===== config.mk =====
export PLATFORM = asap7
export DESIGN_NAME = alu_stage
export DESIGN_NICKNAME = d
export VERILOG_FILES = /design/src/rtl/alu_stage.sv
export SDC_FILE = /design/constraint.sdc
export NUM_CORES = 1
export LEC_CHECK = 0
export ABC_CLOCK_PERIOD_IN_PS = 1590
export BUFFER_PORTS_ARGS = -buffer_cell BUFx2_ASAP7_75t_R
export CORE_MARGIN = 1
export CORE_UTILIZATION = 65
export CORNER = TC
export CTS_BUF_LIST = BUFx2_ASAP7_75t_R BUFx4_ASAP7_75t_R BUFx8_ASAP7_75t_R
export CTS_CLUSTER_SIZE = 14
export DETAILED_ROUTE_END_ITERATION = 8
export PLACE_DENSITY = 0.95
export RECOVER_POWER = 50
export SKIP_CTS_REPAIR_TIMING = 1
export SLEW_MARGIN = 0
export SYNTH_ARGS = -nofsm -noshare
export SYNTH_HDL_FRONTEND = slang
export SYNTH_SLANG_ARGS = --single-unit
export TNS_END_PERCENT = 1

===== constraint.sdc =====
# times in ps, capacitances in fF
create_clock -name clk -period 1590 [get_ports clk]
set_input_delay 318 -clock clk [delete_from_list [all_inputs] [get_ports clk]]
set_output_delay 318 -clock clk [all_outputs]
set_load 2 [all_outputs]

===== src/rtl/alu_stage.sv =====
// Single-cycle RV32I execute stage: operands in, registered result/flags/next-PC out.
// Optional macro ALU_BRANCH_EN enables branch/jump target computation on newPC.
module alu_stage (
  input  logic        clk,
  input  logic        rst,
  input  logic [31:0] regdataA,
  input  logic [31:0] regdataB,
  input  logic [31:0] PC,
  input  logic [31:0] immediate,
  input  logic [2:0]  itype,
  input  logic [6:0]  opcode,
  input  logic [2:0]  funct3,
  input  logic [6:0]  funct7,
  input  logic [4:0]  regdest,
  input  logic        iOrR,
  output logic [31:0] result,
  output logic [2:0]  flags,
  output logic [31:0] newPC,
  output logic [4:0]  regdestOut,
  output logic [2:0]  funct3Out,
  output logic [6:0]  funct7Out,
  output logic [6:0]  opcodeOut
);

  localparam logic [6:0] OP_R      = 7'b0110011;
  localparam logic [6:0] OP_I      = 7'b0010011;
  localparam logic [6:0] OP_LOAD   = 7'b0000011;
  localparam logic [6:0] OP_STORE  = 7'b0100011;
  localparam logic [6:0] OP_LUI    = 7'b0110111;
  localparam logic [6:0] OP_AUIPC  = 7'b0010111;
  localparam logic [6:0] OP_JAL    = 7'b1101111;
  localparam logic [6:0] OP_JALR   = 7'b1100111;
`ifdef ALU_BRANCH_EN
  localparam logic [6:0] OP_BRANCH = 7'b1100011;
`endif

  logic [31:0] opB, alu_res, pc4;
  logic [4:0]  shamt;
  logic        lt_s, lt_u, eq;
  logic [31:0] result_d, newpc_d;
  logic [2:0]  flags_d;

  logic [31:0] result_q, newpc_q;
  logic [2:0]  flags_q, funct3_q;
  logic [6:0]  funct7_q, opcode_q;
  logic [4:0]  regdest_q;

  assign opB   = iOrR ? immediate : regdataB;
  assign shamt = opB[4:0];
  assign pc4   = PC + 32'd4;
  assign eq    = (regdataA == regdataB);
  assign lt_s  = ($signed(regdataA) < $signed(regdataB));
  assign lt_u  = (regdataA < regdataB);

  always_comb begin
    alu_res = 32'd0;
    case (funct3)
      3'd0: alu_res = (funct7[5] && !iOrR) ? regdataA - opB : regdataA + opB;
      3'd1: alu_res = regdataA << shamt;
      3'd2: alu_res = {31'd0, $signed(regdataA) < $signed(opB)};
      3'd3: alu_res = {31'd0, regdataA < opB};
      3'd4: alu_res = regdataA ^ opB;
      3'd5: alu_res = funct7[5] ? 32'($signed(regdataA) >>> shamt) : regdataA >> shamt;
      3'd6: alu_res = regdataA | opB;
      3'd7: alu_res = regdataA & opB;
      default: alu_res = 32'd0;
    endcase
  end

  always_comb begin
    result_d = 32'd0;
    flags_d  = {lt_u, lt_s, eq};
    newpc_d  = pc4;
    case (opcode)
      OP_R, OP_I:         result_d = alu_res;
      OP_LOAD, OP_STORE:  result_d = regdataA + immediate;
      OP_LUI:             result_d = immediate;
      OP_AUIPC:           result_d = PC + immediate;
      OP_JAL, OP_JALR:    result_d = pc4;
      default:            result_d = 32'd0;
    endcase
`ifdef ALU_BRANCH_EN
    // Target selection; branch compares use the raw register operands.
    case (opcode)
      OP_JAL:  newpc_d = PC + immediate;
      OP_JALR: newpc_d = (regdataA + immediate) & ~32'd1;
      OP_BRANCH: begin
        case (funct3)
          3'd0:    newpc_d = eq    ? PC + immediate : pc4;
          3'd1:    newpc_d = !eq   ? PC + immediate : pc4;
          3'd4:    newpc_d = lt_s  ? PC + immediate : pc4;
          3'd5:    newpc_d = !lt_s ? PC + immediate : pc4;
          3'd6:    newpc_d = lt_u  ? PC + immediate : pc4;
          3'd7:    newpc_d = !lt_u ? PC + immediate : pc4;
          default: newpc_d = pc4;
        endcase
      end
      default: newpc_d = pc4;
    endcase
`endif
  end

  always_ff @(posedge clk or posedge rst) begin
    if (rst) begin
      result_q  <= 32'd0;
      flags_q   <= 3'd0;
      newpc_q   <= 32'd0;
      regdest_q <= 5'd0;
      funct3_q  <= 3'd0;
      funct7_q  <= 7'd0;
      opcode_q  <= 7'd0;
    end else begin
      result_q  <= result_d;
      flags_q   <= flags_d;
      newpc_q   <= newpc_d;
      regdest_q <= regdest;
      funct3_q  <= funct3;
      funct7_q  <= funct7;
      opcode_q  <= opcode;
    end
  end

  assign result     = result_q;
  assign flags      = flags_q;
  assign newPC      = newpc_q;
  assign regdestOut = regdest_q;
  assign funct3Out  = funct3_q;
  assign funct7Out  = funct7_q;
  assign opcodeOut  = opcode_q;

  logic unused_itype;
  assign unused_itype = ^itype;

endmodule


# Yosys cells after proc, flatten, opt, wreduce, memory -nomap -nowiden
# Index checks and enable logic that the tools add are counted.
totals:
  register_bits: 89
  inputBits: 156
classes:
  addsub: 5
  order_cmp: 4
  n_eq_ne: 16
  n_shift: 3
  n_mux: 5
  bitwise: 3
  n_reduce_logical: 6
ops:
  columns: ["op", "n"]
  rows:
  - ["32-bit one-hot mux with 8 select lines", 1]
  - ["32-bit one-hot mux with 5 select lines", 1]
  - ["32-bit less-than comparator", 4]
  - ["32-bit adder", 3]
  - ["32-bit two-way mux", 3]
  - ["32-bit by 3-bit adder with 32-bit output, second input constant", 1]
  - ["32-bit AND", 1]
  - ["32-bit equality test", 1]
  - ["32-bit bitwise OR", 1]
  - ["32-bit by 5-bit left shift with 32-bit output", 1]
  - ["32-bit by 5-bit right shift with 32-bit output", 1]
  - ["32-bit by 5-bit >>> shifter with 32-bit output", 1]
  - ["32-bit subtractor", 1]
  - ["32-bit XOR", 1]
  - ["7-bit by 6-bit equality test with 1-bit output, second input constant", 3]
  - ["7-bit by 5-bit equality test with 1-bit output, second input constant", 2]
  - ["7-bit equality test, second input constant", 2]
  - ["3-bit equality test, second input constant", 4]
  - ["7-bit by 2-bit equality test with 1-bit output, second input constant", 1]
  - ["3-bit by 2-bit equality test with 1-bit output, second input constant", 2]
  - ["2-bit OR reduction", 3]
  - ["3-bit by 1-bit equality test with 1-bit output, second input constant", 1]
  - ["3-bit zero test", 1]
  - ["1-bit logical AND", 1]
  - ["1-bit zero test", 1]

# Longest topological paths before layout
# Gate-level depths: netlist of the first run.
depth:
  word_depth: 5
  ltp_mapped: 19

# Worst setup path after synthesis of the first run
# Ideal clock, no wire load.
synth_timing:
  path_kind: "input to register"
  startpoint: "input iOrR"
  endpoint: "register result_q[26], in the netlist result[26]"
  setup_ps: 21.3
  t_arrival_ps: 836.2
  t_required_ps: 1568.7
  path_slack_ps: 732.5
  cell_stages: 19
  n_path_buf: 5
  cell_sequence: "BUFx6f INVx1 BUFx3 AOI21x1 INVx2 BUFx2 BUFx2 BUFx2 FAx1 INVx1 MAJx2 MAJx2 OA211x2 AO211x2 AO21x1 OA211x2 XOR2x2 AO221x1 AO221x1"
synth_between:
  elab_chain_cells: 5
  word_cells_on_any_way: 15
synth_rtl:
  columns: ["element", "line_no", "rtl"]
  rows:
  - ["start, declared", "15", "input logic iOrR,"]
  - ["32-bit two-way mux / 1-bit zero test (equally long branches)", "48, 58", null]
  - ["32-bit adder, or another cell as far along", "58", "3'd0: alu_res = (funct7[5] && !iOrR) ? regdataA - opB : regdataA + opB;"]
  - ["32-bit two-way mux, on equally long branches", "58, 63", null]
  - ["32-bit one-hot mux with 8 select lines *", "57", "case (funct3)"]
  - ["32-bit one-hot mux with 5 select lines *", "74", "case (opcode)"]
  - ["via result_d[26]", "40", "logic [31:0] result_d, newpc_d;"]
  - ["end signal, assigned", "113", "result_q <= result_d;"]
  - ["end, declared", "43", "logic [31:0] result_q, newpc_q;"]
# Mark *: on every way through the listed nets, which the timed path passes. The rest lies on a longest branch.

# Final worst setup path of the first run
# Same ends and word-level chain as after synthesis.

==> reports/results.txt, run 1 <==
Power Density -> 1166 mW/mm²
Post-synth top cells -> 339 x AO21x1, 231 x AND2x2, 189 x INVx1
Setup Crit Path Kind -> input port to flip-flop
Die Area -> 489.0 µm²
DRT Pass-1 Iters -> 4
Initial Util -> 65.53%
Status -> finished, final reports clean
Worst EP required -> 1639 ps
Slew @ Worst Pin -> 280.6 ps
Pins Over Slew Limit -> 0
Remaining DRCs -> 0
Dominant synthesized flop cell -> DFFASRHQNx1
Non-Filler Cell Area, Final -> 278.4 µm²
WHS Path Cells -> 1
M2 wire length -> 2.001 mm
Unrepaired setup endpoints after global routing -> no
FFs w/ async S/R, synth -> 100.0%
Critical path launch point type -> input port
Worst setup EP type -> flip-flop
Reg area -> 33.74 µm²
Worst path depth -> 17
Crit path cell chain -> BUFx3, BUFx3, AND2x2, AO21x2, BUFx3, AND2x2, FAx1, INVx1, MAJx2, MAJx2, OA211x2, AO211x2, AO21x1, OA211x2, XOR2x2, AO221x1, AO221x1
Maximum root-to-sink buffer count -> 2
M3 wire len -> 3.749 mm
CP Data Arrival Time -> 1064 ps
H-Tree Depth -> 3
CTS tree -> done
Largest net degree at the start of global routing -> 75
First DRT Iteration DRCs -> 953
Slew headroom -> 12.31%
Fin util -> 69.35%
Mapped Cells -> 2290
Die X -> 22.11 µm
Die height -> 22.11 µm
# clock sinks -> 89
Most used cell along the critical path -> BUFx3
Via count -> 24800
Period utilization -> 63.86%
Dominant cells by area after synthesis -> DFFASRHQNx1 13%, AO21x1 11%, AND2x2 7.7%
Hpwl dp -> 6.479 mm
Total negative slack -> 0 ps
Post-synth cell types -> 48
Crit path buf inv count -> 4
Synth warn -> 1
Post-Syn Area -> 263.0 µm²
Routed Antenna Nets -> 0
Max incr delay on CP -> 90 ps
Vias in the first global route -> 21470
Register bit total from synthesis -> 89
Slowest CP cell -> BUFx3
Static leakage -> 208.5 nW
Via/cell ratio -> 9.483
Nets -> 2621
Total grt overflow -> 0
Share of cells above drive strength 1 -> 46.86%
Final hold vios -> 0
Yosys top cell area share -> 12.83%
Min Tclk post-route -> 1015 ps
Count leader, synth -> AO21x1
WL M4 -> 1.853 mm
Syn-to-layout area delta -> 5.843%
Crit-path leading delay family -> compound AO/OA/AOI/OAI gates
Placed standard-cell area -> 276.5 µm²
Core area -> 401.4 µm²
Number of buffers created by CTS -> 9
Avg WL per Cell -> 3.078 µm
HP Class -> input port to flip-flop
IO buf count -> 241
Clock Root Buffer -> BUFx4
Num ports -> 245
Final RePlAce weighted congestion -> 0.7011
Area of the multi-input gates -> 207.3 µm²
Worst vdd ir -> 507.4 µV
First-pass GRT wire length -> 11.77 mm
Max-cap viol count -> 0
Cell row count -> 74
Layout fillers -> 1942
Crit-path max FO -> 70
Largest area contributor in the netlist -> DFFASRHQNx1
WL final -> 8.050 mm
GRT Overall Usage -> 19.08%
Max frequency -> 984.9 MHz
Antenna diodes -> 0
Avg Cell Area, Syn -> 0.1148 µm²
Clk slew on worst S/H paths -> 27 ps
Post-synthesis sequential area ratio -> 12.83%
Final Setup Violations -> 0
[cell type report]
| type | instances | area share, % |
|---|---|---|
| clock buffers | 11 | 0.4557 |
| clock inverters | 5 | 0.2357 |
| inverters | 190 | 2.996 |
| multi-input cells | 1827 | 74.46 |
| flip-flops and latches | 89 | 12.12 |
| well taps | 148 | 1.550 |
| tie cells | 89 | 1.398 |
| repair buffers | 256 | 6.783 |
[cell usage in the layout (no fill, tap or decap), drive strengths merged, types with 57 or more instances in the layout]
master     count
MAJ           95
DFFASRHQN     89
XNOR2        118
OA21          92
TIEHI         89
AND3          85
BUF          267
AND2         231
OA211        133
XOR2          57
NAND2         83
OR2           57
INV          194
AO21         341
[registers in the layout (all words and copies together), names as in the netlist]
| register | flops |
|---|---|
| opcodeOut | 7 |
| result | 32 |
| flags | 3 |
| funct3Out | 3 |
| regdestOut | 5 |
| newPC | 32 |
| funct7Out | 7 |
[layer usage]
metal	share of wire [%]	track usage, %	vias up
M6	0.43	0.02566	6
M4	23	9.704	427
M7	0.19	0.2772	-
M5	4.9	5.759	38
M1	-	-	8663
M3	47	38.00	3031
M2	25	39.93	12630
[worst paths after layout]
kind | start | end
worst max-delay path | iOrR | result[26]$_DFF_PP0_
worst min-delay path | regdest[4] | regdestOut[4]$_DFF_PP0_
max in group asynchronous | rst | flags[1]$_DFF_PP0_
min in group asynchronous | rst | regdestOut[2]$_DFF_PP0_
[power breakdown]
group          internal, mW  switching, mW  leakage (nW)
Clock                0.0161         0.0245          2.08
Sequential           0.0497       0.000925          14.8
Combinational         0.111          0.122           192
[metrics by stage]
| step | hold slack (ps) | setup slack [ps] | power [mW] | instances |
|---|---|---|---|---|
| after detailed placement | 323.6 | 519.2 | 0.2790 | 2599 |
| final | 246.7 | 574.7 | 0.3245 | 2615 |
| after CTS | 243.8 | 596.7 | 0.3185 | 2615 |
| after global routing | 240.8 | 560.8 | 0.3309 | 2615 |
| after floorplan | 307.6 | 732.5 | 0.2450 | 2378 |
| after global placement | 323.5 | 525.3 | 0.2759 | 2599 |
[cells by family (layout without fill, tap and decap cells)]
family | Yosys count | after routing | share of synthesized area (%)
and+or+nand+nor | 667 | 667 | 23.26
adders and majority gates | 98 | 98 | 4.973
xor gates and xnor gates | 175 | 175 | 10.69
other | 1 | 89 | 0.01663
AOI/OAI and AO/OA | 887 | 887 | 39.88
buffers and inverters | 373 | 462 | 8.355
DFF | 89 | 89 | 12.83
Power figures use the tool's default switching activity.
==> inputs of run 2 (changes only) <==
Settings changed: ABC_CLOCK_PERIOD_IN_PS 1590 to 830, CORE_UTILIZATION 65 to 55, PLACE_DENSITY 0.95 to 0.91.
Clock period 1590 ps to 830 ps, I/O delays scaled along.
==> reports/results.txt, run 2 (synthesis results as in run 1) <==
Status -> finished, final reports clean (unchanged)
Fin util -> 59.46% (was 69.35%)
Avg WL per Cell -> 3.082 µm (was 3.078 µm)
Sequential group share of total power -> 15.3% (was 15.6%)
Initial Util -> 55.81% (was 65.53%)
CP Data Arrival Time -> 715 ps (was 1064 ps)
Psw -> 0.2875 mW (was 0.1478 mW)
Crit-path leading delay family -> compound AO/OA/AOI/OAI gates (unchanged)
Maximum root-to-sink buffer count -> 2 (unchanged)
IO buf count -> 241 (unchanged)
Routed Antenna Nets -> 0 (unchanged)
Core area -> 471.2 µm² (was 401.4 µm²)
Placed cells -> 2619 (was 2599)
H-Tree Depth -> 3 (unchanged)
Slowest CP cell -> OA211x2 (was BUFx3)
Clk slew on worst S/H paths -> 18 ps (was 27 ps)
Final RePlAce weighted congestion -> 0.7115 (was 0.7011)
Min Tclk post-route -> 663.3 ps
Largest net degree at the start of global routing -> 69 (was 75)
GRT Overall Usage -> 16.51% (was 19.08%)
Antenna diodes -> 0 (unchanged)
Layout fillers -> 2316 (was 1942)
Via count -> 24780 (was 24800)
M2 wire length -> 2.112 mm (was 2.001 mm)
Max frequency -> 1508 MHz
Non-Filler Cell Area, Final -> 280.2 µm² (was 278.4 µm²)
Cell Count, Final, Fillers Out -> 2635 (was 2615)
Vias in the first global route -> 21420 (was 21470)
Worst EP required -> 881 ps (was 1639 ps)
HP Class -> input port to flip-flop (unchanged)
Clock Root Buffer -> BUFx8 (was BUFx4)
Slew headroom -> 7.620% (was 12.31%)
Commonest non-fill, non-tap cell in the layout -> AO21x1 (unchanged)
Unrepaired setup endpoints after global routing -> no (unchanged)
Worst setup EP type -> flip-flop (unchanged)
Remaining DRCs -> 0 (unchanged)
Placed standard-cell area -> 277.6 µm² (was 276.5 µm²)
Number of buffers created by CTS -> 9 (unchanged)
Period utilization -> 79.92%
Internal power -> 0.3496 mW (was 0.1765 mW)
WL final -> 8.121 mm (was 8.050 mm)
Via/cell ratio -> 9.403 (was 9.483)
# clock sinks -> 89 (unchanged)
Cell row count -> 80 (was 74)
Setup Crit Path Kind -> input port to flip-flop (unchanged)
Max incr delay on CP -> 81 ps (was 90 ps)
Crit-path max FO -> 62 (was 70)
Fin Hold WS -> 107.7 ps (was 246.7 ps)
Hpwl dp -> 6.463 mm (was 6.479 mm)
Final hold vios -> 0 (unchanged)
Net Sw Frac -> 45.11% (was 45.54%)
Share of cells above drive strength 1 -> 47.03% (was 46.86%)
Power share of the clock group -> 14.2% (was 12.5%)
Die height -> 23.87 µm (was 22.11 µm)
Power Density -> 2275 mW/mm² (was 1166 mW/mm²)
Pins Over Slew Limit -> 0 (unchanged)
Total grt overflow -> 0 (unchanged)
Critical path launch point type -> input port (unchanged)
Commonest non-fill, non-tap cells in the layout -> 337 x AO21x1, 241 x BUFx2, 231 x AND2x2 (unchanged)
Nets -> 2629 (was 2621)
Worst vdd ir -> 1877 µV (was 507.4 µV)
Total negative slack -> 0 ps (unchanged)
Die X -> 23.87 µm (was 22.11 µm)
Crit path cell chain -> BUFx3, INVx2, BUFx3, AO21x2, BUFx3, OA211x2, OR3x1, OA211x2, AO21x1, AO22x1, AO22x1, AO21x1, AO221x1 (was BUFx3, BUFx3, AND2x2, AO21x2, BUFx3, AND2x2, FAx1, INVx1, MAJx2, MAJx2, OA211x2, AO211x2, AO21x1, OA211x2, XOR2x2, AO221x1, AO221x1)
First-pass GRT wire length -> 11.79 mm (was 11.77 mm)
Slew @ Worst Pin -> 295.6 ps (was 280.6 ps)
Crit path buf inv count -> 4 (unchanged)
CTS tree -> done (unchanged)
First DRT Iteration DRCs -> 889 (was 953)
Final Setup Violations -> 0 (unchanged)
Combinational fraction of design power -> 70.5% (was 71.9%)
Most used cell along the critical path -> BUFx3 (unchanged)
Syn-to-layout area delta -> 6.531% (was 5.843%)
WL M4 -> 1.856 mm (was 1.853 mm)
Max-cap viol count -> 0 (unchanged)
Static leakage -> 210.4 nW (was 208.5 nW)
Die Area -> 569.6 µm² (was 489.0 µm²)
M3 wire len -> 3.655 mm (was 3.749 mm)
DRT Pass-1 Iters -> 4 (unchanged)
Num ports -> 245 (unchanged)
[run 2: cell type report]
class / count / area [µm²] / share of cell area (%)
Sequential cell: 89 / 33.74 / 12.04
Multi-Input combinational cell: 1827 / 207.3 / 73.98
Clock inverter: 7 / 1.050 / 0.3747
Tap cell: 160 / 4.666 / 1.665
Timing Repair Buffer: 264 / 19.64 / 7.010
Inverter: 190 / 8.340 / 2.977
Tie cell: 89 / 3.893 / 1.389
Clock buffer: 9 / 1.575 / 0.5620
[run 2: metal layers]
layer  up-vias  track usage [%]  part of all wire [%]
M7           -          0.03968                 0.025
M1        8678                -                     -
M3        2886            31.62                    45
M5          40            5.544                   5.4
M4         424            9.353                    23
M2       12750            34.62                    26
M6           2           0.3062                  0.65
[run 2: final timing paths]
check	start	to	slack, ps	cells after the start
max in group asynchronous	rst	newPC[25]$_DFF_PP0_	430	3
worst max-delay path	iOrR	result[30]$_DFF_PP0_	167	13
worst min-delay path	funct7[0]	funct7Out[0]$_DFF_PP0_	108	1
min in group asynchronous	rst	funct7Out[0]$_DFF_PP0_	181	2
[run 2: per-stage QoR]
step           worst slack (ps)  power [mW]
6_report                  166.7      0.6373
2_1_floorplan             124.5      0.4691
3_5_place_dp              129.7      0.5370
4_1_cts                   195.6      0.6278
5_1_grt                   174.3      0.6522
3_3_place_gp              133.3      0.5313
[run 2: power by group through the flow]
| stage | logic [mW] | registers (mW) | clock network [mW] |
|---|---|---|---|
| finish | 0.449 | 0.0974 | 0.0907 |
| global route | 0.459 | 0.0976 | 0.0958 |
| CTS | 0.438 | 0.0974 | 0.0921 |
| detailed placement | 0.437 | 0.0998 | 0 |
| global placement | 0.432 | 0.0996 | 0 |
| floorplan | 0.369 | 0.0997 | 0 |
==> inputs of run 3 (changes only) <==
Settings changed: ABC_CLOCK_PERIOD_IN_PS 830 to 560.
Clock period 830 ps to 560 ps, I/O delays scaled along.
==> reports/results.txt, run 3 (synthesis results as in run 1) <==
Clock Root Buffer -> BUFx8 (unchanged)
Max frequency -> 1888 MHz
Share of cells above drive strength 1 -> 51.41% (was 47.03%)
Placed standard-cell area -> 298.7 µm² (was 277.6 µm²)
Vias in the first global route -> 22910 (was 21420)
DRT Pass-1 Iters -> 7 (was 4)
Final Setup Violations -> 0 (unchanged)
Power share of the clock group -> 13.4% (was 14.2%)
WL M4 -> 2.025 mm (was 1.856 mm)
Clk slew on worst S/H paths -> 18 ps (about the same)
Die X -> 23.87 µm (unchanged)
Combinational fraction of design power -> 72.3% (was 70.5%)
Status -> finished with violations (was finished, final reports clean)
M3 wire len -> 3.884 mm (was 3.655 mm)
CTS tree -> done (unchanged)
IO buf count -> 241 (unchanged)
Unrepaired setup endpoints after global routing -> no (unchanged)
Cell row count -> 80 (unchanged)
Cell Count, Final, Fillers Out -> 2858 (was 2635)
Final RePlAce weighted congestion -> 0.6998 (was 0.7115)
Avg WL per Cell -> 3.021 µm (was 3.082 µm)
Via count -> 26020 (was 24780)
Nets -> 2853 (was 2629)
Non-Filler Cell Area, Final -> 301.0 µm² (was 280.2 µm²)
Die Area -> 569.6 µm² (unchanged)
Maximum root-to-sink buffer count -> 2 (unchanged)
Final hold vios -> 0 (unchanged)
First-pass GRT wire length -> 12.44 mm (was 11.79 mm)
HP Class -> input port to flip-flop (unchanged)
Routed Antenna Nets -> 0 (unchanged)
Placed cells -> 2843 (was 2619)
Commonest non-fill, non-tap cells in the layout -> 337 x AO21x1, 246 x BUFx2, 230 x AND2x2 (was 337 x AO21x1, 241 x BUFx2, 231 x AND2x2)
Die height -> 23.87 µm (unchanged)
Worst setup EP type -> flip-flop (unchanged)
M2 wire length -> 2.145 mm (was 2.112 mm)
Crit-path max FO -> 19 (was 62)
Psw -> 0.4429 mW (was 0.2875 mW)
# clock sinks -> 89 (unchanged)
Min Tclk post-route -> 529.7 ps
Core area -> 471.2 µm² (unchanged)
Hpwl dp -> 7.061 mm (was 6.463 mm)
Slew headroom -> -37.80% (was 7.620%)
Via/cell ratio -> 9.104 (was 9.403)
Initial Util -> 55.81% (unchanged)
H-Tree Depth -> 3 (unchanged)
Period utilization -> 94.59%
Worst EP required -> 601 ps (was 881 ps)
Total power -> 1.018 mW (was 0.6373 mW)
Pins Over Slew Limit -> 56 (was 0)
Net Sw Frac -> 43.52% (was 45.11%)
Antenna diodes -> 0 (unchanged)
GRT Overall Usage -> 17.49% (was 16.51%)
Power Density -> 3381 mW/mm² (was 2275 mW/mm²)
Setup Crit Path Kind -> input port to flip-flop (unchanged)
Commonest non-fill, non-tap cell in the layout -> AO21x1 (unchanged)
Fin util -> 63.87% (was 59.46%)
Remaining DRCs -> 0 (unchanged)
CP Data Arrival Time -> 571 ps (was 715 ps)
Syn-to-layout area delta -> 14.45% (was 6.531%)
Num ports -> 245 (unchanged)
Sequential group share of total power -> 14.2% (was 15.3%)
Worst vdd ir -> 3338 µV (was 1877 µV)
Slew @ Worst Pin -> 441.0 ps (was 295.6 ps)
First DRT Iteration DRCs -> 816 (was 889)
Total grt overflow -> 0 (unchanged)
Number of buffers created by CTS -> 9 (unchanged)
WL final -> 8.634 mm (was 8.121 mm)
Max-cap viol count -> 1 (was 0)
Static leakage -> 238.8 nW (was 210.4 nW)
WHS Path Cells -> 1 (unchanged)
Fin Hold WS -> 54.00 ps (was 107.7 ps)
Internal power -> 0.5745 mW (was 0.3496 mW)
Failing checks -> capacitance limit, slew limit
Largest net degree at the start of global routing -> 65 (was 69)
Critical path launch point type -> input port (unchanged)
-- run 3: final timing paths --
| kind | to | startpoint |
|---|---|---|
| min in group asynchronous | funct7Out[2]$_DFF_PP0_ | rst |
| max in group asynchronous | result[29]$_DFF_PP0_ | rst |
| hold / removal | funct7Out[2]$_DFF_PP0_ | funct7[2] |
| setup / recovery | result[27]$_DFF_PP0_ | opcode[6] |
-- run 3: layout make-up --
cell class	instances	area, µm²
Tap cell	160	4.666
Clock inverter	5	0.6853
Tie cell	89	3.893
Sequential cell	89	33.74
Fill cell	2134	170.2
Multi-Input combinational cell	1827	207.3
Timing Repair Buffer	488	40.56
Clock buffer	10	1.750
Inverter	190	8.369
-- run 3: metal layers --
layer,share of wire [%],global-route usage (%),vias up
M1,-,-,9126
M5,5.9,6.212,39
M2,25,35.81,13200
M7,0.058,0.08929,-
M3,45,34.02,3190
M4,23,9.702,462
M6,0.69,0.3937,2
-- run 3: worst max-delay path: stages --
cell and delay [ps]:
BUFx2 21, OR2x2 26, OR4x2 47, BUFx3 38, BUFx6f 33, AO21x1 30, XNOR2x2 32, AND3x1 37
AND3x1 40, AND5x1 40, AO32x1 33, OA21x2 26, OR3x1 19, AO211x2 26
-- run 3: per-stage QoR --
| stage | TNS (ps) | setup WS [ps] |
|---|---|---|
| after floorplan | -126.3 | -27.89 |
| after global placement | -85.96 | -14.17 |
| after detailed placement | -144.7 | -20.19 |
| after CTS | 0 | 43.60 |
| after global routing | 0 | 31.94 |
| final | 0 | 30.30 |
-- run 3: power by group through the flow --
stage	Combinational, mW	Sequential [mW]	Clock (mW)
after CTS	0.718	0.145	0.138
after floorplan	0.550	0.148	0
after global placement	0.706	0.148	0
after global routing	0.749	0.145	0.145
after detailed placement	0.717	0.148	0
final	0.736	0.145	0.137
